==> src/rtl/booth4_seq_mult.sv <==
// Sequential radix-4 (modified Booth) multiplier with start/done handshake.
// Retires two multiplier bits per cycle; signed/unsigned selected per operation.
module booth4_seq_mult #(
  parameter int WIDTH = 8
) (
  input  logic               clk,
  input  logic               reset,
  input  logic               start,
  input  logic               tc,
  input  logic [WIDTH-1:0]   multiplier,
  input  logic [WIDTH-1:0]   multiplicand,
  output logic               ready,
  output logic               busy,
  output logic               done,
  output logic [2*WIDTH-1:0] product
);

  localparam int EW = WIDTH + 2;
  localparam int AW = EW + 2;
  localparam int N  = EW / 2;
  localparam int CW = $clog2(N + 1);
  localparam logic [CW-1:0] N_CNT = CW'(N);

  if ((WIDTH < 4) || ((WIDTH % 2) != 0)) begin : g_bad_width
    $error("booth4_seq_mult: WIDTH must be even and >= 4");
  end

  typedef enum logic [1:0] {
    IDLE = 2'd0,
    RUN  = 2'd1,
    DONE = 2'd2
  } state_t;

  state_t               r_state;
  logic [AW-1:0]        r_acc;
  logic [EW-1:0]        r_x;
  logic [EW-1:0]        r_y;
  logic                 r_xm1;
  logic [CW-1:0]        r_cnt;
  logic [2*WIDTH-1:0]   r_product;

  logic [EW-1:0]        w_x_ext;
  logic [EW-1:0]        w_y_ext;
  logic                 w_zero;
  logic [AW-1:0]        w_y1;
  logic [AW-1:0]        w_y2;
  logic [AW-1:0]        w_addend;
  logic [AW-1:0]        w_sum;
  logic [AW-1:0]        w_acc_next;
  logic [EW-1:0]        w_x_next;

  // Two extra bits keep unsigned operands positive under the signed Booth recoding.
  assign w_x_ext = tc ? {{2{multiplier[WIDTH-1]}}, multiplier}     : {2'b00, multiplier};
  assign w_y_ext = tc ? {{2{multiplicand[WIDTH-1]}}, multiplicand} : {2'b00, multiplicand};
  assign w_zero  = (multiplier == '0) || (multiplicand == '0);

  assign w_y1 = {{2{r_y[EW-1]}}, r_y};
  assign w_y2 = {r_y[EW-1], r_y, 1'b0};

  always_comb begin
    w_addend = '0;
    case ({r_x[1:0], r_xm1})
      3'b001, 3'b010: w_addend = w_y1;
      3'b011:         w_addend = w_y2;
      3'b100:         w_addend = -w_y2;
      3'b101, 3'b110: w_addend = -w_y1;
      default:        w_addend = '0;
    endcase
  end

  assign w_sum      = r_acc + w_addend;
  assign w_acc_next = {{2{w_sum[AW-1]}}, w_sum[AW-1:2]};
  assign w_x_next   = {w_sum[1:0], r_x[EW-1:2]};

  always_ff @(posedge clk or negedge reset) begin
    if (!reset) begin
      r_state   <= IDLE;
      r_acc     <= '0;
      r_x       <= '0;
      r_y       <= '0;
      r_xm1     <= 1'b0;
      r_cnt     <= '0;
      r_product <= '0;
    end else begin
      case (r_state)
        IDLE: begin
          if (start) begin
            if (w_zero) begin
              r_product <= '0;
              r_state   <= DONE;
            end else begin
              r_acc   <= '0;
              r_x     <= w_x_ext;
              r_y     <= w_y_ext;
              r_xm1   <= 1'b0;
              r_cnt   <= N_CNT;
              r_state <= RUN;
            end
          end
        end
        RUN: begin
          r_acc <= w_acc_next;
          r_x   <= w_x_next;
          r_xm1 <= r_x[1];
          r_cnt <= r_cnt - 1'b1;
          // Last iteration: the shifted pair now holds the complete product.
          if (r_cnt == CW'(1)) begin
            r_product <= {w_acc_next[WIDTH-3:0], w_x_next};
            r_state   <= DONE;
          end
        end
        DONE:    r_state <= IDLE;
        default: r_state <= IDLE;
      endcase
    end
  end

  assign ready   = (r_state == IDLE);
  assign busy    = (r_state == RUN);
  assign done    = (r_state == DONE);
  assign product = r_product;

endmodule

==> config.mk <==
export PLATFORM = asap7
export DESIGN_NAME = booth4_seq_mult
export DESIGN_NICKNAME = d
export VERILOG_FILES = /design/src/rtl/booth4_seq_mult.sv
export SDC_FILE = /design/constraint.sdc
export NUM_CORES = 1
export LEC_CHECK = 0
export BUFFER_PORTS_ARGS = -buffer_cell BUFx4_ASAP7_75t_R
export CAP_MARGIN = 0
export CORE_AREA = 1.5 1.5 10.8 11
export CORNER = BC
export CTS_CLUSTER_SIZE = 30
export DETAILED_ROUTE_END_ITERATION = 6
export DIE_AREA = 0 0 12.3 12.5
export PLACE_DENSITY = 0.81
export REMOVE_ABC_BUFFERS = 1
export SETUP_SLACK_MARGIN = 5.0
export SLEW_MARGIN = 10
export SYNTH_ARGS = -nofsm -noshare
export SYNTH_HDL_FRONTEND = slang
export SYNTH_SLANG_ARGS = --single-unit
==> constraint.sdc <==
# times in ps, capacitances in fF
create_clock -name clk -period 660 [get_ports clk]
set_clock_uncertainty 20 [all_clocks]
set_input_delay 132 -clock clk [delete_from_list [all_inputs] [get_ports clk]]
set_output_delay 132 -clock clk [all_outputs]
set_load 0.5 [all_outputs]
==> asap7_excerpts/config.mk <==
# Excerpt of asap7/config.mk
# A value set with ?= is a default, which the design's own settings replace.
export DONT_USE_CELLS          = *x1p*_ASAP7* *xp*_ASAP7*
export DONT_USE_CELLS          += SDF* ICG*
export IO_PLACER_H             ?= M4
export IO_PLACER_V             ?= M5
export MIN_ROUTING_LAYER       ?= M2
export MIN_CLK_ROUTING_LAYER   ?= M4
export MAX_ROUTING_LAYER       ?= M7
==> asap7_excerpts/tech.lef <==
# Excerpt of asap7/lef/asap7_tech_1x_201209.lef
LAYER M2
  TYPE ROUTING ;
  DIRECTION HORIZONTAL ;
  WIDTH 0.018 ;
  PITCH 0.045 0.036 ;
END M2
LAYER M3
  TYPE ROUTING ;
  DIRECTION VERTICAL ;
  PITCH 0.036 ;
  WIDTH 0.018 ;
END M3
LAYER M4
  TYPE ROUTING ;
  DIRECTION HORIZONTAL ;
  PITCH 0.048 ;
  WIDTH 0.024 ;
END M4
LAYER M5
  TYPE ROUTING ;
  DIRECTION VERTICAL ;
  PITCH 0.048 ;
  WIDTH 0.024 ;
END M5
LAYER M6
  TYPE ROUTING ;
  DIRECTION HORIZONTAL ;
  PITCH 0.064 ;
  WIDTH 0.032 ;
END M6
LAYER M7
  TYPE ROUTING ;
  DIRECTION VERTICAL ;
  PITCH 0.064 ;
  WIDTH 0.032 ;
  TYPE ROUTING ;
  DIRECTION VERTICAL ;
END M7
# Excerpt of asap7/lef/asap7sc7p5t_28_R_1x_220121a.lef
SITE asap7sc7p5t
  CLASS CORE ;
  SIZE 0.054 BY 0.270 ;
END asap7sc7p5t
==> asap7_excerpts/setRC.tcl <==
# Excerpt of asap7/setRC.tcl
# kohm/um and fF/um, for estimates until the routed wires are extracted.
set_layer_rc -layer M2 -resistance 4.62311E-02 -capacitance 1.84542E-01
set_layer_rc -layer M3 -resistance 3.63251E-02 -capacitance 1.53955E-01
set_layer_rc -layer M4 -resistance 2.03083E-02 -capacitance 1.89434E-01
set_layer_rc -layer M5 -resistance 1.93005E-02 -capacitance 1.71593E-01
set_layer_rc -layer M6 -resistance 1.18619E-02 -capacitance 1.76146E-01
set_layer_rc -layer M7 -resistance 1.25311E-02 -capacitance 1.47030E-01
set_wire_rc -signal -resistance 3.23151E-02 -capacitance 1.73323E-01
set_wire_rc -clock -resistance 5.13971E-02 -capacitance 1.44549E-01
==> asap7_excerpts/cells.lib <==
/* Excerpt of the cell library that the flow read, with its values unchanged. Cells: for some kinds
   of gate, the type with the most instances after synthesis of the first run. Some cells of the
   worst setup path after synthesis of the first run are included. Some of that path's arcs have
   their delay table, with only the index points near the path's slews and loads. Where several
   tables fit an arc's edges, the slowest sets its delay; tables that set no delay on this path are
   left out. Further tables are examples, with their first few index points only. Units and nominal
   conditions, the same in each file, are given once. Other cells, attributes and tables are
   omitted. */
/* asap7/lib/NLDM/asap7sc7p5t_AO_RVT_FF_nldm_211120.lib.gz */
library (asap7sc7p5t_AO_RVT_FF_nldm_211120) {
  delay_model : table_lookup;
  capacitive_load_unit (1,ff);
  leakage_power_unit : "1pW";
  time_unit : "1ps";
  voltage_unit : "1V";
  nom_temperature : 0;
  nom_voltage : 0.77;
  operating_conditions (PVT_0P77V_0C) {
    process : 1;
    temperature : 0;
    voltage : 0.77;
  }
  lu_table_template (delay_template_7x7_x1) {
    variable_1 : input_net_transition;
    variable_2 : total_output_net_capacitance;
  }
  power_lut_template (power_template_7x7_x1) {
    variable_1 : input_transition_time;
    variable_2 : total_output_net_capacitance;
  }
  cell (AO21x1_ASAP7_75t_R) {
    area : 0.08748;
    leakage_power () {
      value : 82.0151;
    }
    pin (Y) {
      direction : output;
      function : "(A1 * A2) + (B)";
      max_capacitance : 46.08;
      timing () {
        related_pin : "A2";
        timing_sense : positive_unate;
        timing_type : combinational;
        cell_rise (delay_template_7x7_x1) {
          index_1 ("10, 20");
          index_2 ("0.72, 1.44");
          values ( \
            "13.773, 16.0403", \
            "15.9433, 18.2661" \
          );
        }
      }
      internal_power () {
        related_pin : "B";
        when : "(!A1 * !A2)";
        rise_power (power_template_7x7_x1) {
          index_1 ("5, 10, 20");
          index_2 ("0.72, 1.44");
          values ( \
            "0.124563, 0.130423", \
            "0.118582, 0.123404", \
            "0.11508, 0.119451" \
          );
        }
      }
    }
    pin (A1) {
      direction : input;
      capacitance : 0.620008;
    }
    pin (A2) {
      direction : input;
      capacitance : 0.634173;
    }
    pin (B) {
      direction : input;
      capacitance : 0.634463;
    }
  }
}
/* asap7/lib/NLDM/asap7sc7p5t_INVBUF_RVT_FF_nldm_220122.lib.gz */
library (asap7sc7p5t_INVBUF_RVT_FF_nldm_211120) {
  lu_table_template (delay_template_7x7_x1) {
    variable_1 : input_net_transition;
    variable_2 : total_output_net_capacitance;
  }
  cell (BUFx2_ASAP7_75t_R) {
    area : 0.0729;
    pin (Y) {
      direction : output;
      function : "A";
      max_capacitance : 92.16;
      timing () {
        related_pin : "A";
        timing_sense : positive_unate;
        timing_type : combinational;
        cell_rise (delay_template_7x7_x1) {
          index_1 ("20, 40");
          index_2 ("5.76, 11.52");
          values ( \
            "23.4934, 31.2509", \
            "27.2907, 35.1222" \
          );
        }
      }
    }
    pin (A) {
      direction : input;
      capacitance : 0.577042;
    }
  }
  cell (INVx1_ASAP7_75t_R) {
    area : 0.04374;
    leakage_power () {
      value : 32.6162;
    }
    pin (Y) {
      direction : output;
      function : "!A";
      max_capacitance : 46.08;
      timing () {
        related_pin : "A";
        timing_sense : negative_unate;
        timing_type : combinational;
        cell_fall (delay_template_7x7_x1) {
          index_1 ("40, 80");
          index_2 ("1.44, 2.88");
          values ( \
            "13.0167, 18.6943", \
            "16.525, 24.021" \
          );
        }
      }
    }
    pin (A) {
      direction : input;
      capacitance : 0.683716;
    }
  }
}
/* asap7/lib/NLDM/asap7sc7p5t_OA_RVT_FF_nldm_211120.lib.gz */
library (asap7sc7p5t_OA_RVT_FF_nldm_211120) {
  lu_table_template (delay_template_7x7_x1) {
    variable_1 : input_net_transition;
    variable_2 : total_output_net_capacitance;
  }
  cell (OA21x2_ASAP7_75t_R) {
    area : 0.10206;
    pin (Y) {
      direction : output;
      function : "(A1 * B) + (A2 * B)";
      max_capacitance : 92.16;
      timing () {
        related_pin : "B";
        timing_sense : positive_unate;
        timing_type : combinational;
        when : "(A1 * !A2)";
        cell_rise (delay_template_7x7_x1) {
          index_1 ("5, 10");
          index_2 ("1.44, 2.88");
          values ( \
            "16.2206, 18.7715", \
            "17.1387, 19.688" \
          );
        }
      }
    }
    pin (A1) {
      direction : input;
      capacitance : 0.618357;
    }
    pin (A2) {
      direction : input;
      capacitance : 0.64849;
    }
    pin (B) {
      direction : input;
      capacitance : 0.636321;
    }
  }
}
/* asap7/lib/NLDM/asap7sc7p5t_SIMPLE_RVT_FF_nldm_211120.lib.gz */
library (asap7sc7p5t_SIMPLE_RVT_FF_nldm_250407) {
  lu_table_template (delay_template_7x7) {
    variable_1 : input_net_transition;
    variable_2 : total_output_net_capacitance;
  }
  cell (AND4x1_ASAP7_75t_R) {
    area : 0.10206;
    pin (Y) {
      direction : output;
      function : "(A * B * C * D)";
      max_capacitance : 46.08;
      timing () {
        related_pin : "B";
        timing_sense : positive_unate;
        timing_type : combinational;
        cell_rise (delay_template_7x7) {
          index_1 ("10, 20, 40");
          index_2 ("0.72, 1.44, 2.88");
          values ( \
            "21.2481, 24.134, 28.9659", \
            "23.2168, 26.0965, 30.9288", \
            "26.3191, 29.2817, 34.2178" \
          );
        }
      }
    }
    pin (A) {
      direction : input;
      capacitance : 0.65759;
    }
    pin (B) {
      direction : input;
      capacitance : 0.613859;
    }
    pin (C) {
      direction : input;
      capacitance : 0.612111;
    }
    pin (D) {
      direction : input;
      capacitance : 0.630056;
    }
  }
  cell (FAx1_ASAP7_75t_R) {
    area : 0.20412;
    pin (CON) {
      direction : output;
      function : "(!A * !B) + (!A * !CI) + (!B * !CI)";
      max_capacitance : 46.08;
      timing () {
        related_pin : "B";
        timing_sense : negative_unate;
        timing_type : combinational;
        when : "(!A * CI)";
        cell_rise (delay_template_7x7) {
          index_1 ("5, 10, 20");
          index_2 ("0.72, 1.44, 2.88, 5.76");
          values ( \
            "14.9759, 18.8182, 26.2972, 41.0202", \
            "16.3148, 20.2073, 27.7432, 42.5337", \
            "19.2649, 23.1567, 30.7468, 45.6211" \
          );
        }
      }
    }
    pin (SN) {
      direction : output;
      function : "(A * B * !CI) + (A * !B * CI) + (!A * B * CI) + (!A * !B * !CI)";
      max_capacitance : 46.08;
    }
    pin (A) {
      direction : input;
      capacitance : 2.04328;
    }
    pin (B) {
      direction : input;
      capacitance : 2.24198;
    }
    pin (CI) {
      direction : input;
      capacitance : 1.65129;
    }
  }
  cell (OR3x2_ASAP7_75t_R) {
    area : 0.10206;
    pin (Y) {
      direction : output;
      function : "(A) + (B) + (C)";
      max_capacitance : 92.16;
      timing () {
        related_pin : "A";
        timing_sense : positive_unate;
        timing_type : combinational;
        cell_rise (delay_template_7x7) {
          index_1 ("5, 10, 20, 40");
          index_2 ("1.44, 2.88");
          values ( \
            "11.5711, 13.8041", \
            "13.1069, 15.3376", \
            "15.565, 17.8274", \
            "18.7271, 21.0299" \
          );
        }
      }
    }
    pin (A) {
      direction : input;
      capacitance : 0.654571;
    }
    pin (B) {
      direction : input;
      capacitance : 0.613134;
    }
    pin (C) {
      direction : input;
      capacitance : 0.643408;
    }
  }
}
/* asap7/lib/NLDM/asap7sc7p5t_SEQ_RVT_FF_nldm_220123.lib */
library (asap7sc7p5t_SEQ_RVT_FF_nldm_220123) {
  power_lut_template (passive_power_template_7x1) {
    variable_1 : input_transition_time;
  }
  cell (DFFASRHQNx1_ASAP7_75t_R) {
    area : 0.37908;
    leakage_power () {
      value : 190.671;
    }
    pin (QN) {
      direction : output;
      function : "IQN";
      max_capacitance : 46.08;
    }
    pin (CLK) {
      direction : input;
      capacitance : 0.503152;
      internal_power () {
        when : "(!D * !RESETN * !SETN * !QN)";
        rise_power (passive_power_template_7x1) {
          index_1 ("5, 10");
          values ( \
            "0.3345, 0.32966" \
          );
        }
      }
    }
    pin (D) {
      direction : input;
      capacitance : 0.623429;
    }
    pin (RESETN) {
      direction : input;
      capacitance : 0.802909;
    }
    pin (SETN) {
      direction : input;
      capacitance : 1.16446;
    }
    ff (IQN,IQNN) {
      clear : "!SETN";
      clocked_on : "CLK";
      next_state : "!D";
      preset : "!RESETN";
    }
  }
}
=== Word level (Yosys, flattened, before mapping) ===
Cells that the tools add are included.

* $add $sub $neg: 4
* Equal/unequal tests: 13
* Multiplexer cells: 23
* Bitwise logic cells: 1
* Reduce and logical (&&, ||, !) cells: 11

{| class="wikitable"
|+ Operator list
! kind !! count
|-
| $mux W16 || 3
|-
| $pmux W12 S4 || 1
|-
| $mux W10 || 4
|-
| $pmux W16 S2 || 1
|-
| $mux W12 || 2
|-
| $neg A12 Y12 || 2
|-
| $pmux W12 S2 || 1
|-
| $pmux W10 S2 || 1
|-
| $logic_not A8 Y1 || 2
|-
| $add A12 B12 Y12 || 1
|-
| $eq A3 B3 Y1 const B || 3
|-
| $eq A3 B1 Y1 const B || 2
|-
| $eq A3 B2 Y1 const B || 2
|-
| $mux W2 || 3
|-
| $mux W3 || 2
|-
| $pmux W3 S2 || 1
|-
| $reduce_and A3 Y1 || 2
|-
| $ne A2 B1 Y1 const B || 2
|-
| $ne A2 B2 Y1 const B || 2
|-
| $pmux W2 S2 || 1
|-
| $reduce_and A4 Y1 || 1
|-
| $reduce_or A2 Y1 || 2
|-
| $sub A3 B1 Y3 const B || 1
|-
| $eq A2 B1 Y1 const B || 1
|-
| other kinds (8) || 9
|}

* Register bits after elaboration: 54
* Bits of input ports: 20
* Logic and storage cells: 59

=== Logic depth before layout (Yosys ltp) ===
Gate-level depths: netlist of the first run.

* Depth in word-level cells: 6
* Depth in mapped cells: 14

=== Worst setup path after synthesis of the first run ===
Ideal clock, no wire load.

* Path kind: register -> register
* Start point: register r_x[1]
* End point: register r_acc[7]
* Library setup time: 14.5 ps
* Arrival: 328.8 ps
* Data required time: 625.5 ps
* Slack: 296.6 ps
* Cell stages (with the launch flop): 15
* Path buffers: 1
* Period minus slack after synthesis: 363.4 ps
* Path through: DFFASRHQNx1 > INVx1 > BUFx2 > OR2x2 > OA21x2 > OAI22x1 > FAx1 > INVx1 > FAx1 > OA211x2 > OA31x2 > AO21x1 > AO221x2 > AND4x1 > OR3x2

* Word-level cells in the longest chain between the ends: 5

{| class="wikitable"
|+ Ends and longest elaborated chain
! element !! line !! RTL
|-
| start, declared || 36 || <nowiki>logic [EW-1:0] r_x;</nowiki>
|-
| start signal, assigned || 93 || <nowiki>r_x <= w_x_ext;</nowiki>
|-
| start signal, assigned || 103 || <nowiki>r_x <= w_x_next;</nowiki>
|-
| $eq A3 B3 Y1 (tied with other cells) || 62 || <nowiki>case ({r_x[1:0], r_xm1})</nowiki>
|-
| $reduce_or A2 Y1 || 62 ||
|-
| $pmux W12 S4 * || 62 ||
|-
| $add A12 B12 Y12 * || 71 || <nowiki>assign w_sum = r_acc + w_addend;</nowiki>
|-
| $pmux W12 S2 * || 85 || <nowiki>case (r_state)</nowiki>
|-
| end signal, assigned || 102 || <nowiki>r_acc <= w_acc_next;</nowiki>
|-
| end, declared || 35 || <nowiki>logic [AW-1:0] r_acc;</nowiki>
|}

Mark *: on every way between the ends. The rest lies on a longest branch, timed or not.
A chain may end at the register's enable or synchronous reset.

=== Worst setup path in the final report of the first run ===
* Start point: register r_state[0]
* End point: output port busy

* Word-level cells in the longest chain between the ends: 1

{| class="wikitable"
|+ Ends and longest elaborated chain
! element !! line !! RTL
|-
| start, declared || 34 || <nowiki>state_t r_state;</nowiki>
|-
| start signal, assigned || 77 || <nowiki>r_state <= IDLE;</nowiki>
|-
| start signal, assigned || 90 || <nowiki>r_state <= DONE;</nowiki>
|-
| start signal, assigned || 97 || <nowiki>r_state <= RUN;</nowiki>
|-
| $eq A2 B1 Y1 || 119 || <nowiki>assign busy = (r_state == RUN);</nowiki>
|-
| end, declared || 13 || <nowiki>output logic busy,</nowiki>
|}

No other way between the ends.

=== The excerpt's cells in the synthesized netlist of the first run ===
{| class="wikitable"
|+ Instances and area
! library cell !! count !! area of all instances (sq um)
|-
| INVx1 || 52 || 2.274
|-
| DFFASRHQNx1 || 50 || 18.954
|-
| AO21x1 || 31 || 2.712
|-
| OA21x2 || 14 || 1.429
|-
| BUFx2 || 14 || 1.021
|-
| AND4x1 || 3 || 0.306
|-
| FAx1 || 2 || 0.408
|-
| OR3x2 || 2 || 0.204
|-
| types not in the excerpt (35) || 191 || 22.614
|-
| total || 359 || 49.922
|}

=== Slew, load and delay along the worst setup path after synthesis of the first run ===
Ideal clock, no wire load.

* Path kind: register -> register
* Launch clock arrival: 0.0 ps

{| class="wikitable"
|+ Arcs
! library cell !! timing arc !! transitions !! input slew (ps) !! output load (fF) !! arc delay (ps) !! output arrival (ps)
|-
| DFFASRHQNx1 || CLK->QN || rise->fall || 0.0 || 3.58 || 47.6 || 47.6
|-
| INVx1 || A->Y || fall->rise || 30.2 || 2.38 || 17.0 || 64.5
|-
| BUFx2 || A->Y || rise->rise || 21.3 || 6.53 || 24.8 || 89.3
|-
| OR2x2 || A->Y || rise->rise || 22.4 || 1.72 || 19.8 || 109.1
|-
| OA21x2 || B->Y || rise->rise || 9.0 || 1.10 || 16.4 || 125.4
|-
| OAI22x1 || B1->Y || rise->fall || 8.0 || 2.24 || 11.2 || 136.6
|-
| FAx1 || B->CON || fall->rise || 18.3 || 2.33 || 27.4 || 164.0
|-
| INVx1 || A->Y || rise->fall || 42.2 || 1.65 || 14.1 || 178.0
|-
| FAx1 || CI->CON || fall->rise || 17.4 || 2.23 || 25.3 || 203.3
|-
| OA211x2 || A2->Y || rise->rise || 41.4 || 2.48 || 29.4 || 232.7
|-
| OA31x2 || A1->Y || rise->rise || 13.9 || 1.78 || 24.2 || 256.9
|-
| AO21x1 || A2->Y || rise->rise || 10.8 || 1.11 || 15.2 || 272.1
|-
| AO221x2 || B1->Y || rise->rise || 10.0 || 1.96 || 23.4 || 295.5
|-
| AND4x1 || B->Y || rise->rise || 12.7 || 0.65 || 21.5 || 317.0
|-
| OR3x2 || A->Y || rise->rise || 10.1 || 0.62 || 11.9 || 328.8
|}

* Arrival: 328.8 ps
* Data required time: 625.5 ps
* Slack: 296.6 ps

==> results of run 1 <==
==> state kept, by name, indices dropped and copies added (netlist names) <==
name	cells
product	16
r_acc	9
r_cnt	3
r_state	2
r_x	10
r_xm1	1
r_y	9
==> area by class of cell <==
class                           instances  area (um2)
Fill cell                             475        28.2
Timing Repair Buffer                   38        3.88
Inverter                               52        2.27
Clock inverter                          3       0.510
Multi-Input combinational cell        236        26.9
Sequential cell                        50        19.0
Tie cell                               50        2.19
Tap cell                               68        1.98
Clock buffer                            5       0.365
==> worst max path at each step <==
stage	cells after the start	end	slack [ps]	from
3_5_place_dp	13	r_acc[7]	238	r_x[1]
3_3_place_gp	4	busy	240	r_state[0]
2_1_floorplan	13	r_acc[7]	267	r_x[1]
4_1_cts	4	busy	185	r_state[0]
6_report	4	busy	182	r_state[0]
5_1_grt	4	busy	169	r_state[0]
==> metal layers <==
| metal | wire length [um] | track usage | share of wire |
|---|---|---|---|
| M2 | 349 | 0.175 | 0.37 |
| M3 | 482 | 0.160 | 0.51 |
| M4 | 100 | 0.0219 | 0.11 |
| M5 | 19 | 0.0136 | 0.020 |
| M6 | 0 | 0 | 0 |
| M7 | 0 | 0 | 0 |
==> cell families (layout without fill, tap and decap cells) <==
| family | after synthesis | count (layout) | synth area share |
|---|---|---|---|
| compound gates | 101 | 101 | 0.249 |
| xor+xnor | 19 | 19 | 0.0625 |
| fa+ha+maj | 4 | 4 | 0.0134 |
| buf+inv | 72 | 98 | 0.0806 |
| flops | 50 | 50 | 0.380 |
| other cells | 1 | 50 | 0.000876 |
| simple gates | 112 | 112 | 0.214 |
==> stage by stage <==
stage | util | std cells
after detailed placement | 0.659 | 494
after CTS | 0.669 | 502
after global routing | 0.669 | 502
final | 0.669 | 502
after global placement | 0.659 | 494
after floorplan | - | 388
==> cells in the final DEF (no fill, tap or decap), drive strengths merged <==
master / instances
AND3: 29
OA21: 14
OR2: 15
AO31: 4
AO221: 6
AO222: 7
TIEHI: 50
XNOR2: 16
OA222: 1
DFFASRHQN: 50
NOR2: 7
NAND3: 3
OR4: 3
OA211: 7
AND2: 17
INV: 54
FA: 2
CKINVDC: 1
AND4: 4
AOI211: 1
NAND2: 7
AO21: 31
XOR2: 3
OA22: 6
NOR3: 1
OR3: 19
MAJ: 2
AOI21: 5
OA31: 3
OR5: 6
AO32: 5
BUF: 43
OAI21: 8
OAI22: 3
AND5: 1
==> cells in the mapped netlist (all sizes together), types with 4 or more instances <==
cell       count
INV           52
DFFASRHQN     50
AO21          31
AND3          29
BUF           20
OR3           19
AND2          17
XNOR2         16
OR2           15
OA21          14
OAI21          8
AO222          7
NAND2          7
NOR2           7
OA211          7
AO221          6
OA22           6
OR5            6
AO32           5
AOI21          5
AND4           4
AO31           4
==> worst register-to-register path, stage by stage (launching register included) <==
cell and delay [ps]:
DFFASRHQNx1_ASAP7_75t_R 79, INVx1_ASAP7_75t_R 53, OR2x2_ASAP7_75t_R 32, OA21x2_ASAP7_75t_R 17, OAI22x1_ASAP7_75t_R 12, FAx1_ASAP7_75t_R 34, INVx1_ASAP7_75t_R 15, FAx1_ASAP7_75t_R 27
OA211x2_ASAP7_75t_R 30, OA31x2_ASAP7_75t_R 25, AO21x1_ASAP7_75t_R 16, AO221x2_ASAP7_75t_R 24, AND4x1_ASAP7_75t_R 22, OR3x2_ASAP7_75t_R 13
==> power by group <==
part / switching [mW] / internal (mW)
clock network: 0.0423 / 0.0147
registers: 0.0633 / 0.164
logic: 0.254 / 0.280
==> Flow_metrics.wiki, run 1 <==
{| class="wikitable"
! Metric !! Value
|-
| CTS sink count || 50
|-
| Fin crit period || 478 ps
|-
| Starting Density || 0.585
|-
| Endpoints failing setup || 0
|-
| Overall die width || between 10 and 15 um
|-
| H-tree depth || 2
|-
| Required time at the endpoint of the critical path || between 500 and 600 ps
|-
| Post-Place Setup Slack || 238 ps
|-
| Hold path depth || 1
|-
| Distinct cell type count of the synthesized netlist || 43
|-
| Buffers and inverters on the worst path || 3
|-
| Total number of placement rows || 34
|-
| Number of gates given a new drive strength after cts || 0
|-
| IO Port Bufs || 38
|-
| Top cells by area, synth || DFFASRHQNx1_ASAP7_75t_R 38%, AO21x1_ASAP7_75t_R 5.4%, AND3x1_ASAP7_75t_R 5.1%
|-
| Worst reg2reg path startpoint || r_x[1]
|-
| Max-cap violations || 0
|-
| Worst Hold Slack || approximately 19 ps
|-
| Pin count of the biggest net entering global routing || 51
|-
| Post-detailed-route via-to-cell ratio || 7.11
|-
| Design Area, Final || approximately 57 um2
|-
| Reg2reg end || r_acc[7]
|-
| Static Leakage || 29.6 nW
|-
| Top Ports || 39
|-
| Cell family contributing the most delay on the critical path || buffers and inverters
|-
| Clock tree from TritonCTS || built
|-
| Setup crit start kind || register
|-
| Global-route wire length before repair || around 1.6 mm
|-
| CP Capture Type || primary output
|-
| Overall global routing resource usage || 0.0766
|-
| Drt initial violations || 92
|-
| Grt ovf || 0
|-
| FF+latch count, synth || 50
|-
| Final Worst Setup Slack || between 150 and 200 ps
|-
| Total cell area at the placement stage || 56.2 um2
|-
| Proportion of netlist area held by the largest area contributor || 0.380
|-
| Weighted congestion reported at the end of routability-driven placement || 0.540
|-
| Layout overhead on the synthesized area || 14.3%
|-
| Wire length after detailed routing || ~950 um
|-
| Hold Startpoint || product[15]
|-
| Worst-Margin Slew || 168 ps
|-
| Fraction of the yosys area taken by sequential cells || 0.380
|-
| Critical path data arrival time || 326 ps
|-
| Total Power || roughly 820 uW
|-
| Netlist area before placement || 49.9 um2
|-
| First-pass DRT Iterations || 3
|-
| Insertion delay of the later-clocked pin in the worst-skew pair || 45 ps
|-
| Cell depth of the worst flop-to-flop path || 13
|-
| Cell seen most often among critical-path stages || INVx1_ASAP7_75t_R
|-
| Share of final-layout standard cells stronger than drive strength 1 || 0.327
|-
| Number of hold violations in the final report || 0
|-
| Number of design rule violations left after detail routing || 0
|-
| Slowest cell on crit path || INVx1_ASAP7_75t_R
|-
| CP Max Fanout || 31
|-
| Tcrit/Tclk final || 0.724
|-
| Total Neg Setup Slack || 0 ps
|-
| Nets || 455
|-
| Number of inserted diodes || 0
|-
| Avg Synthesized Cell Area || 0.139 um2
|-
| Max rail drop VDD || 3500 uV
|-
| Cell area power density || 14300 nW/um2
|-
| Clock edge transition at the registers on the reported setup and hold paths || 38 ps
|-
| Number of global-route vias before repair || 3281
|-
| Routed vias || 3567
|-
| Cell type with the highest aggregate area in the netlist || DFFASRHQNx1_ASAP7_75t_R
|-
| Detailed Place HPWL || 721 um
|-
| Gate count after technology mapping || 359
|-
| Count of pins over their slew limit || 0
|-
| Register-to-register setup slack || ~230 ps
|-
| Yosys warning total || 1
|-
| Die area || 154 um2
|-
| Result of the run || completed
|-
| Endpoint of the worst hold path || product[15]
|-
| Number of post-CTS setup repair buffers || 0
|-
| Worst Setup Path Type || register to primary output
|-
| Average detailed-routed wire length per instance || 1.89 um
|-
| Root buffer cell || BUFx2_ASAP7_75t_R
|-
| Post-synth top flop || DFFASRHQNx1_ASAP7_75t_R
|-
| Achievable clock frequency || 2090 MHz
|-
| Cts hold-fix bufs || 0
|-
| FFs w/ async S/R, synth || 1.00
|-
| Core Box Area || 85.3 um2
|-
| Crit path largest cell delay || 85 ps
|-
| Setup repair after global routing missed its margin || false
|-
| Relative max-transition margin || 0.475
|-
| Worst-case clock buffer depth || 2
|-
| Y dimension of the die || 12.5 um
|-
| Class of the worst hold path || register to register
|-
| Ordered list of cells on the worst path || INVx1 > NAND2x1 > INVx1 > BUFx4
|-
| Clock buffers created by TritonCTS || 5
|-
| Post-route ant nets || 0
|}
No activity file was read; power rests on OpenSTA's default activity.
==> inputs of run 2 (changes only) <==
Settings changed: ABC_AREA set to 1, CORE_AREA 1.5 1.5 10.8 11 to 1.5 1.5 11.2 11.4, DIE_AREA 0 0 12.3 12.5 to 0 0 12.7 12.9, PLACE_DENSITY 0.81 to 0.8.
Clock period 660 ps to 485 ps, I/O delays scaled along.
==> Flow_metrics.wiki, run 2 <==
{| class="wikitable"
! Metric !! Value
|-
| Result of the run || completed (unchanged)
|-
| Yosys warning total || 1 (unchanged)
|-
| Pin count of the biggest net entering global routing || 51 (unchanged)
|-
| Avg Synthesized Cell Area || 0.129 um2 (was 0.139 um2)
|-
| Cell depth of the worst flop-to-flop path || 13 (unchanged)
|-
| Gate count after technology mapping || 422 (was 359)
|-
| Proportion of netlist area held by the largest area contributor || 0.348 (was 0.380)
|-
| Core Box Area || 94.0 um2 (was 85.3 um2)
|-
| Endpoints failing setup || 0 (unchanged)
|-
| CP Capture Type || register (was primary output)
|-
| Cell with the most instances after synthesis || INVx1_ASAP7_75t_R (unchanged)
|-
| Post-synth top flop || DFFASRHQNx1_ASAP7_75t_R (unchanged)
|-
| Combinational Power Share || 0.663 (was 0.653)
|-
| Clock buffers created by TritonCTS || 5 (unchanged)
|-
| Overall die width || 12.7 um (was 12.3 um)
|-
| Post-layout utilization of the core || 0.657 (was 0.669)
|-
| Power share of the sequential group || 0.268 (was 0.278)
|-
| Number of flip-flops in the largest register || 16 (unchanged)
|-
| Max-cap violations || 0 (unchanged)
|-
| Drt initial violations || 116 (was 92)
|-
| Max rail drop VDD || 4680 uV (was 3500 uV)
|-
| Endpoint of the worst hold path || r_cnt[1] (was product[15])
|-
| Required time at the endpoint of the critical path || 494 ps (was 508 ps)
|-
| Setup repair after global routing missed its margin || false (unchanged)
|-
| Hold path depth || 1 (unchanged)
|-
| Power Internal || 582 uW (was 459 uW)
|-
| XOR/XNOR share of the synthesized area || 0.0268 (was 0.0625)
|-
| Wire length after detailed routing || 1.01 mm (was 951 um)
|-
| Top cells by area, synth || DFFASRHQNx1_ASAP7_75t_R 35%, OAI21x1_ASAP7_75t_R 8.8%, NOR2x1_ASAP7_75t_R 8.4% (was DFFASRHQNx1_ASAP7_75t_R 38%, AO21x1_ASAP7_75t_R 5.4%, AND3x1_ASAP7_75t_R 5.1%)
|-
| FFs w/ async S/R, synth || 1.00 (unchanged)
|-
| Detailed Place HPWL || 824 um (was 721 um)
|-
| Relative max-transition margin || 0.606 (was 0.475)
|-
| CTS sink count || 50 (unchanged)
|-
| Switching power total || 615 uW (was 359 uW)
|-
| Global-route wire length before repair || 1.69 mm (was 1.55 mm)
|-
| Critical path data arrival time || 407 ps (was 326 ps)
|-
| Number of global-route vias before repair || 3576 (was 3281)
|-
| FF+latch count, synth || 50 (unchanged)
|-
| Achievable clock frequency || 2510 MHz
|-
| Worst Setup Path Type || register to register (was register to primary output)
|-
| Y dimension of the die || 12.9 um (was 12.5 um)
|-
| Main combinational cell family by area after synthesis || compound AO/OA/AOI/OAI gates (unchanged)
|-
| Net switching share of the total power || 0.514 (was 0.439)
|-
| Static Leakage || 30.1 nW (was 29.6 nW)
|-
| Number of post-CTS setup repair buffers || 0 (unchanged)
|-
| Number of design rule violations left after detail routing || 0 (unchanged)
|-
| Routed vias || 3739 (was 3567)
|-
| Starting Density || 0.579 (was 0.585)
|-
| Setup crit start kind || register (unchanged)
|-
| IO Port Bufs || 38 (unchanged)
|-
| Die area || 164 um2 (was 154 um2)
|-
| Total number of placement rows || 36 (was 34)
|-
| Portion of total power attributed to the clock network || 0.069 (was 0.070)
|-
| First-pass DRT Iterations || 6 (was 3)
|-
| Class of the worst hold path || register to register (unchanged)
|-
| Cts hold-fix bufs || 0 (unchanged)
|-
| Reg2reg end || product[13] (was r_acc[7])
|-
| Total Neg Setup Slack || 0 ps (unchanged)
|-
| Simple-Gate Fraction of Synth Area || 0.263 (was 0.214)
|-
| Compound-gate portion of the synthesized area || 0.265 (was 0.249)
|-
| Average detailed-routed wire length per instance || 1.76 um (was 1.89 um)
|-
| Number of hold violations in the final report || 0 (unchanged)
|-
| Worst reg2reg path startpoint || r_x[1] (unchanged)
|-
| Count of pins over their slew limit || 0 (unchanged)
|-
| Hold Startpoint || r_cnt[1] (was product[15])
|-
| H-tree depth || 2 (unchanged)
|-
| Weighted congestion reported at the end of routability-driven placement || 0.543 (was 0.540)
|-
| Insertion delay of the later-clocked pin in the worst-skew pair || 45 ps (about the same)
|-
| CP Max Fanout || 11 (was 31)
|-
| Overall global routing resource usage || 0.0772 (was 0.0766)
|-
| Fin crit period || 398 ps
|-
| Post-detailed-route via-to-cell ratio || 6.56 (was 7.11)
|-
| Adder-cell share of the synthesized area || 0.00750 (was 0.0134)
|-
| Cell type with the highest aggregate area in the netlist || DFFASRHQNx1_ASAP7_75t_R (unchanged)
|-
| Share of final-layout standard cells stronger than drive strength 1 || 0.163 (was 0.327)
|-
| Tcrit/Tclk final || 0.820
|-
| Grt ovf || 0 (unchanged)
|-
| Commonest cells in the synthesized netlist || 69 x INVx1_ASAP7_75t_R, 52 x NOR2x1_ASAP7_75t_R, 50 x DFFASRHQNx1_ASAP7_75t_R, 41 x OAI21x1_ASAP7_75t_R, 34 x AO21x1_ASAP7_75t_R (was 52 x INVx1_ASAP7_75t_R, 50 x DFFASRHQNx1_ASAP7_75t_R, 31 x AO21x1_ASAP7_75t_R, 29 x AND3x1_ASAP7_75t_R)
|-
| Post-route ant nets || 0 (unchanged)
|-
| Number of gates given a new drive strength after cts || 0 (unchanged)
|-
| Clock edge transition at the registers on the reported setup and hold paths || 34 ps (was 38 ps)
|-
| Worst-Margin Slew || 126 ps (was 168 ps)
|-
| Commonest non-fill, non-tap cells in the layout || 69 x INVx1_ASAP7_75t_R, 52 x NOR2x1_ASAP7_75t_R, 50 x DFFASRHQNx1_ASAP7_75t_R, 50 x TIEHIx1_ASAP7_75t_R, 41 x OAI21x1_ASAP7_75t_R (was 52 x INVx1_ASAP7_75t_R, 50 x DFFASRHQNx1_ASAP7_75t_R, 50 x TIEHIx1_ASAP7_75t_R)
|-
| Most common cell after layout, fill and taps aside || INVx1_ASAP7_75t_R (unchanged)
|-
| Nets || 520 (was 455)
|-
| Layout overhead on the synthesized area || 13.5% (was 14.3%)
|-
| Distinct cell type count of the synthesized netlist || 32 (was 43)
|-
| Fraction of the yosys area taken by sequential cells || 0.348 (was 0.380)
|-
| Cell area power density || 19400 nW/um2 (was 14300 nW/um2)
|-
| Top Ports || 39 (unchanged)
|-
| Root buffer cell || BUFx2_ASAP7_75t_R (unchanged)
|-
| Register-to-register setup slack || 87 ps (was 229 ps)
|-
| Number of inserted diodes || 0 (unchanged)
|-
| Netlist area before placement || 54.4 um2 (was 49.9 um2)
|-
| Clock tree from TritonCTS || built (unchanged)
|-
| Worst-case clock buffer depth || 2 (unchanged)
|}
-- run 2: cell count changes in the layout (fill, tap and decap cells not counted), sizes merged, moves of 11 or more --
| cell | previous run | this run |
|---|---|---|
| XNOR2 | 16 | 3 |
| NOR2 | 7 | 57 |
| OR2 | 15 | 0 |
| OR3 | 19 | 0 |
| NAND3 | 3 | 14 |
| NAND2 | 7 | 34 |
| AND2 | 17 | 6 |
| AND3 | 29 | 16 |
| OAI21 | 8 | 41 |
| AOI21 | 5 | 29 |
| INV | 54 | 74 |
-- run 2: cells by family after synthesis --
| kind of cell | count (synthesis) |
|---|---|
| AOI/OAI and AO/OA | 129 |
| buffers and inverters | 92 |
| DFF | 50 |
| xor gates and xnor gates | 9 |
| other | 1 |
| adders and majority gates | 2 |
| and+or+nand+nor | 139 |
-- run 2: final cells by class --
| type | count | area (um2) |
|---|---|---|
| fill | 507 | 32.2 |
| multi-input combinational | 279 | 30.6 |
| sequential | 50 | 19.0 |
| timing repair buffer | 39 | 3.97 |
| inverter | 73 | 3.27 |
| tie | 50 | 2.19 |
| tap | 72 | 2.10 |
| clock buffer | 6 | 0.598 |
| clock inverter | 1 | 0.102 |
-- run 2: worst max-delay path, cell delays in order (launching register included) --
cell and delay, ps:
DFFASRHQNx1_ASAP7_75t_R 86, NAND2x1_ASAP7_75t_R 40, INVx1_ASAP7_75t_R 18, OA21x2_ASAP7_75t_R 20, AO221x1_ASAP7_75t_R 27, FAx1_ASAP7_75t_R 28
INVx1_ASAP7_75t_R 15, FAx1_ASAP7_75t_R 33, AOI21x1_ASAP7_75t_R 18, OAI21x1_ASAP7_75t_R 18, INVx1_ASAP7_75t_R 12, AO21x1_ASAP7_75t_R 17
AO21x1_ASAP7_75t_R 21, AOI21x1_ASAP7_75t_R 10
-- run 2: power groups by stage --
| stage | Clock, mW | Combinational (mW) | Sequential, mW |
|---|---|---|---|
| detailed placement | 0 | 0.795 | 0.325 |
| global route | 0.0872 | 0.835 | 0.326 |
| CTS | 0.0833 | 0.797 | 0.321 |
| floorplan | 0 | 0.678 | 0.315 |
| finish | 0.0825 | 0.793 | 0.321 |
| global placement | 0 | 0.783 | 0.323 |
-- run 2: per-layer routing --
layer  GRT usage  routed length [um]  vias to the layer above
M3         0.164                 529                      243
M4        0.0259                 116                       19
M1             -                   -                     1470
M7             0                   0                        -
M6             0                   0                        0
M2         0.172                 346                     2007
M5        0.0118                  13                        0
-- run 2: through the flow --
| step | cells | hold slack, ps | power (mW) | cell area (um2) | setup slack (ps) |
|---|---|---|---|---|---|
| after floorplan | 452 | 18.3 | 0.993 | 55.0 | 111 |
| after global placement | 563 | 20.1 | 1.11 | 61.0 | 99.0 |
| after CTS | 570 | 22.3 | 1.20 | 61.7 | 88.3 |
| after global routing | 570 | 24.3 | 1.25 | 61.7 | 71.1 |
| final | 570 | 23.0 | 1.20 | 61.7 | 87.3 |
| after detailed placement | 563 | 21.0 | 1.12 | 61.0 | 93.7 |
-- run 2: how the worst max path moves through the flow --
stage               depth (start not counted)  startpoint     endpoint
CTS                                        13      r_x[1]  product[13]
global route                               13      r_x[1]  product[13]
floorplan                                  13      r_x[1]  product[13]
detailed placement                         13      r_x[1]  product[13]
global placement                           13      r_x[1]  product[13]
finish                                     13      r_x[1]  product[13]
==> inputs of run 3 (changes only) <==
Settings changed: CORE_AREA 1.5 1.5 11.2 11.4 to 1.5 1.5 11.7 11.9, DIE_AREA 0 0 12.7 12.9 to 0 0 13.2 13.4, PLACE_DENSITY 0.8 to 0.77.
Clock period 485 ps to 365 ps, I/O delays scaled along.
==> Flow_metrics.wiki, run 3 (synthesis results as in run 2) <==
{| class="wikitable"
! Metric !! Value
|-
| Result of the run || completed (unchanged)
|-
| Post-route ant nets || 0 (unchanged)
|-
| CP Capture Type || register (unchanged)
|-
| Number of global-route vias before repair || 3523 (was 3576)
|-
| Grt ovf || 0 (unchanged)
|-
| Ordered list of cells on the worst path || NOR2x1 > NAND2x1 > INVx1 > OA21x2 > AO221x1 > FAx1 > INVx1 > FAx1 > AOI21x1 > OAI21x1 > INVx1 > AO21x1 > AO21x1 > AOI21x1 (was NAND2x1 > INVx1 > OA21x2 > AO221x1 > FAx1 > INVx1 > FAx1 > AOI21x1 > OAI21x1 > INVx1 > AO21x1 > AO21x1 > AOI21x1)
|-
| Sum of M3 wire segment lengths after detailed routing || 517 um (was 529 um)
|-
| Drt initial violations || 134 (was 116)
|-
| Insertion delay of the later-clocked pin in the worst-skew pair || 45 ps (about the same)
|-
| Critical path data arrival time || 359 ps (was 407 ps)
|-
| Overall die width || 13.2 um (was 12.7 um)
|-
| Reg2reg end || product[13] (unchanged)
|-
| Tcrit/Tclk final || 0.956 (was 0.820)
|-
| M2 layer wirelength in the final routing || 373 um (was 346 um)
|-
| CP Max Fanout || 3 (was 11)
|-
| Fin crit period || 349 ps (was 398 ps)
|-
| Required time at the endpoint of the critical path || 375 ps (was 494 ps)
|-
| Cts hold-fix bufs || 0 (unchanged)
|-
| Average detailed-routed wire length per instance || 1.71 um (was 1.76 um)
|-
| Slowest cell on crit path || DFFASRHQNx1_ASAP7_75t_R (unchanged)
|-
| Achievable clock frequency || 2870 MHz (was 2510 MHz)
|-
| Combinational Power Share || 0.687 (was 0.663)
|-
| Nets || 535 (was 520)
|-
| Switching power total || 833 uW (was 615 uW)
|-
| Cell depth of the worst flop-to-flop path || 14 (was 13)
|-
| Total Power || 1.62 mW (was 1.20 mW)
|-
| Number of flip-flops in the largest register || 16 (unchanged)
|-
| Power Internal || 789 uW (was 582 uW)
|-
| Static Leakage || 31.4 nW (was 30.1 nW)
|-
| Cell area power density || 25600 nW/um2 (was 19400 nW/um2)
|-
| Wire length after detailed routing || 1.01 mm (about the same)
|-
| Layout overhead on the synthesized area || 16.5% (was 13.5%)
|-
| Count of pins over their slew limit || 0 (unchanged)
|-
| Starting Density || 0.522 (was 0.579)
|-
| Pin count of the biggest net entering global routing || 51 (unchanged)
|-
| Setup crit start kind || register (unchanged)
|-
| Number of design rule violations left after detail routing || 0 (unchanged)
|-
| Clock tree from TritonCTS || built (unchanged)
|-
| Crit path largest cell delay || 55 ps (was 86 ps)
|-
| Worst reg2reg path startpoint || r_x[0] (was r_x[1])
|-
| Design Area, Final || 63.4 um2 (was 61.7 um2)
|-
| H-tree depth || 2 (unchanged)
|-
| Total number of placement rows || 38 (was 36)
|-
| Clock buffers created by TritonCTS || 5 (unchanged)
|-
| Y dimension of the die || 13.4 um (was 12.9 um)
|-
| Number of inserted diodes || 0 (unchanged)
|-
| Net switching share of the total power || 0.514 (about the same)
|-
| Share of final-layout standard cells stronger than drive strength 1 || 0.189 (was 0.163)
|-
| Global-route wire length before repair || 1.68 mm (was 1.69 mm)
|-
| Commonest non-fill, non-tap cells in the layout || 69 x INVx1_ASAP7_75t_R, 52 x NOR2x1_ASAP7_75t_R, 50 x DFFASRHQNx1_ASAP7_75t_R, 50 x TIEHIx1_ASAP7_75t_R, 41 x OAI21x1_ASAP7_75t_R (unchanged)
|-
| Top Ports || 39 (unchanged)
|-
| Portion of total power attributed to the clock network || 0.066 (was 0.069)
|-
| Weighted congestion reported at the end of routability-driven placement || 0.545 (was 0.543)
|-
| Post-detailed-route via-to-cell ratio || 6.49 (was 6.56)
|-
| Power share of the sequential group || 0.247 (was 0.268)
|-
| Class of the worst hold path || input port to asynchronous set/reset pin (was register to register)
|-
| Worst Setup Path Type || register to register (unchanged)
|-
| Setup repair after global routing missed its margin || false (unchanged)
|-
| CTS sink count || 50 (unchanged)
|-
| Overall global routing resource usage || 0.0704 (was 0.0772)
|-
| Root buffer cell || BUFx2_ASAP7_75t_R (unchanged)
|-
| Register-to-register setup slack || 16 ps (was 87 ps)
|-
| Clock edge transition at the registers on the reported setup and hold paths || 38 ps (was 34 ps)
|-
| Max-cap violations || 0 (unchanged)
|-
| Endpoints failing setup || 0 (unchanged)
|-
| Die area || 177 um2 (was 164 um2)
|-
| Number of hold violations in the final report || 0 (unchanged)
|-
| Relative max-transition margin || 0.593 (was 0.606)
|-
| IO Port Bufs || 38 (unchanged)
|-
| Max rail drop VDD || 7460 uV (was 4680 uV)
|-
| Total Neg Setup Slack || 0 ps (unchanged)
|-
| Total cell area at the placement stage || 62.3 um2 (was 61.0 um2)
|-
| Core Box Area || 104 um2 (was 94.0 um2)
|-
| Cell seen most often among critical-path stages || INVx1_ASAP7_75t_R (unchanged)
|-
| M4 wirelength from detailed routing || 110 um (was 116 um)
|-
| Worst-case clock buffer depth || 2 (unchanged)
|-
| Worst-Margin Slew || 130 ps (was 126 ps)
|-
| Uppermost signal routing layer after detailed routing || M5 (unchanged)
|-
| Routed vias || 3827 (was 3739)
|-
| Worst Hold Slack || 10.5 ps (was 23.0 ps)
|-
| Post-layout utilization of the core || 0.608 (was 0.657)
|-
| First-pass DRT Iterations || 4 (was 6)
|-
| Detailed Place HPWL || 825 um (was 824 um)
|-
| Most common cell after layout, fill and taps aside || INVx1_ASAP7_75t_R (unchanged)
|}
==> run 3: changes by cell type in the layout (fill, tap and decap cells not counted), sizes merged <==
cell,change
BUF,+14
CKINVDC,+1
INV,+1
==> run 3: layout make-up <==
| cell class | instances | area, um2 |
|---|---|---|
| tie cells | 50 | 2.19 |
| repair buffers | 54 | 5.28 |
| flip-flops and latches | 50 | 19.0 |
| clock inverters | 3 | 0.554 |
| clock buffers | 5 | 0.365 |
| multi-input cells | 279 | 30.6 |
| well taps | 76 | 2.22 |
| inverters | 73 | 3.27 |
| fillers | 573 | 40.8 |
==> run 3: how the worst max path moves through the flow <==
stage                              to  cells past startpoint    from
after global routing      product[13]                     14  r_x[0]
after global placement    product[13]                     14  r_x[0]
after floorplan           product[13]                     13  r_x[1]
after CTS                 product[13]                     14  r_x[0]
after detailed placement  product[13]                     14  r_x[0]
final                     product[13]                     14  r_x[0]
==> run 3: metrics by stage <==
step | cells | worst slack [ps]
finish | 590 | 16.2
global route | 590 | 4.58
CTS | 589 | 14.8
detailed placement | 580 | 12.7
global placement | 580 | 19.4
floorplan | 452 | -8.80
==> run 3: repair_timing <==
item | CTS | global route
setup buffers | 1 | 1
pin swaps | 0 | 1
setup endpoints to repair | 1 | 1
gates resized for setup | 0 | 0
==> run 3: power groups by stage <==
stage	Sequential [mW]	Clock, mW	Combinational, mW
after floorplan	0.418	0	0.901
after global placement	0.406	0	1.10
after detailed placement	0.408	0	1.11
after CTS	0.400	0.108	1.12
after global routing	0.407	0.113	1.17
final	0.400	0.107	1.12
==> run 3: critical path, delay by kind of cell, from the launching register on <==
kind / cells / cell delay, ps
simple gates: 2 / 30
flops: 1 / 55
buf+inv: 3 / 41
compound gates: 7 / 128
fa+ha+maj: 2 / 59
==> run 3: layer usage <==
metal  up-vias  track usage
M1        1501            -
M2        2095        0.159
M3         219        0.148
M4          12       0.0245
M5           0      0.00806
M6           0            0
M7           -            0
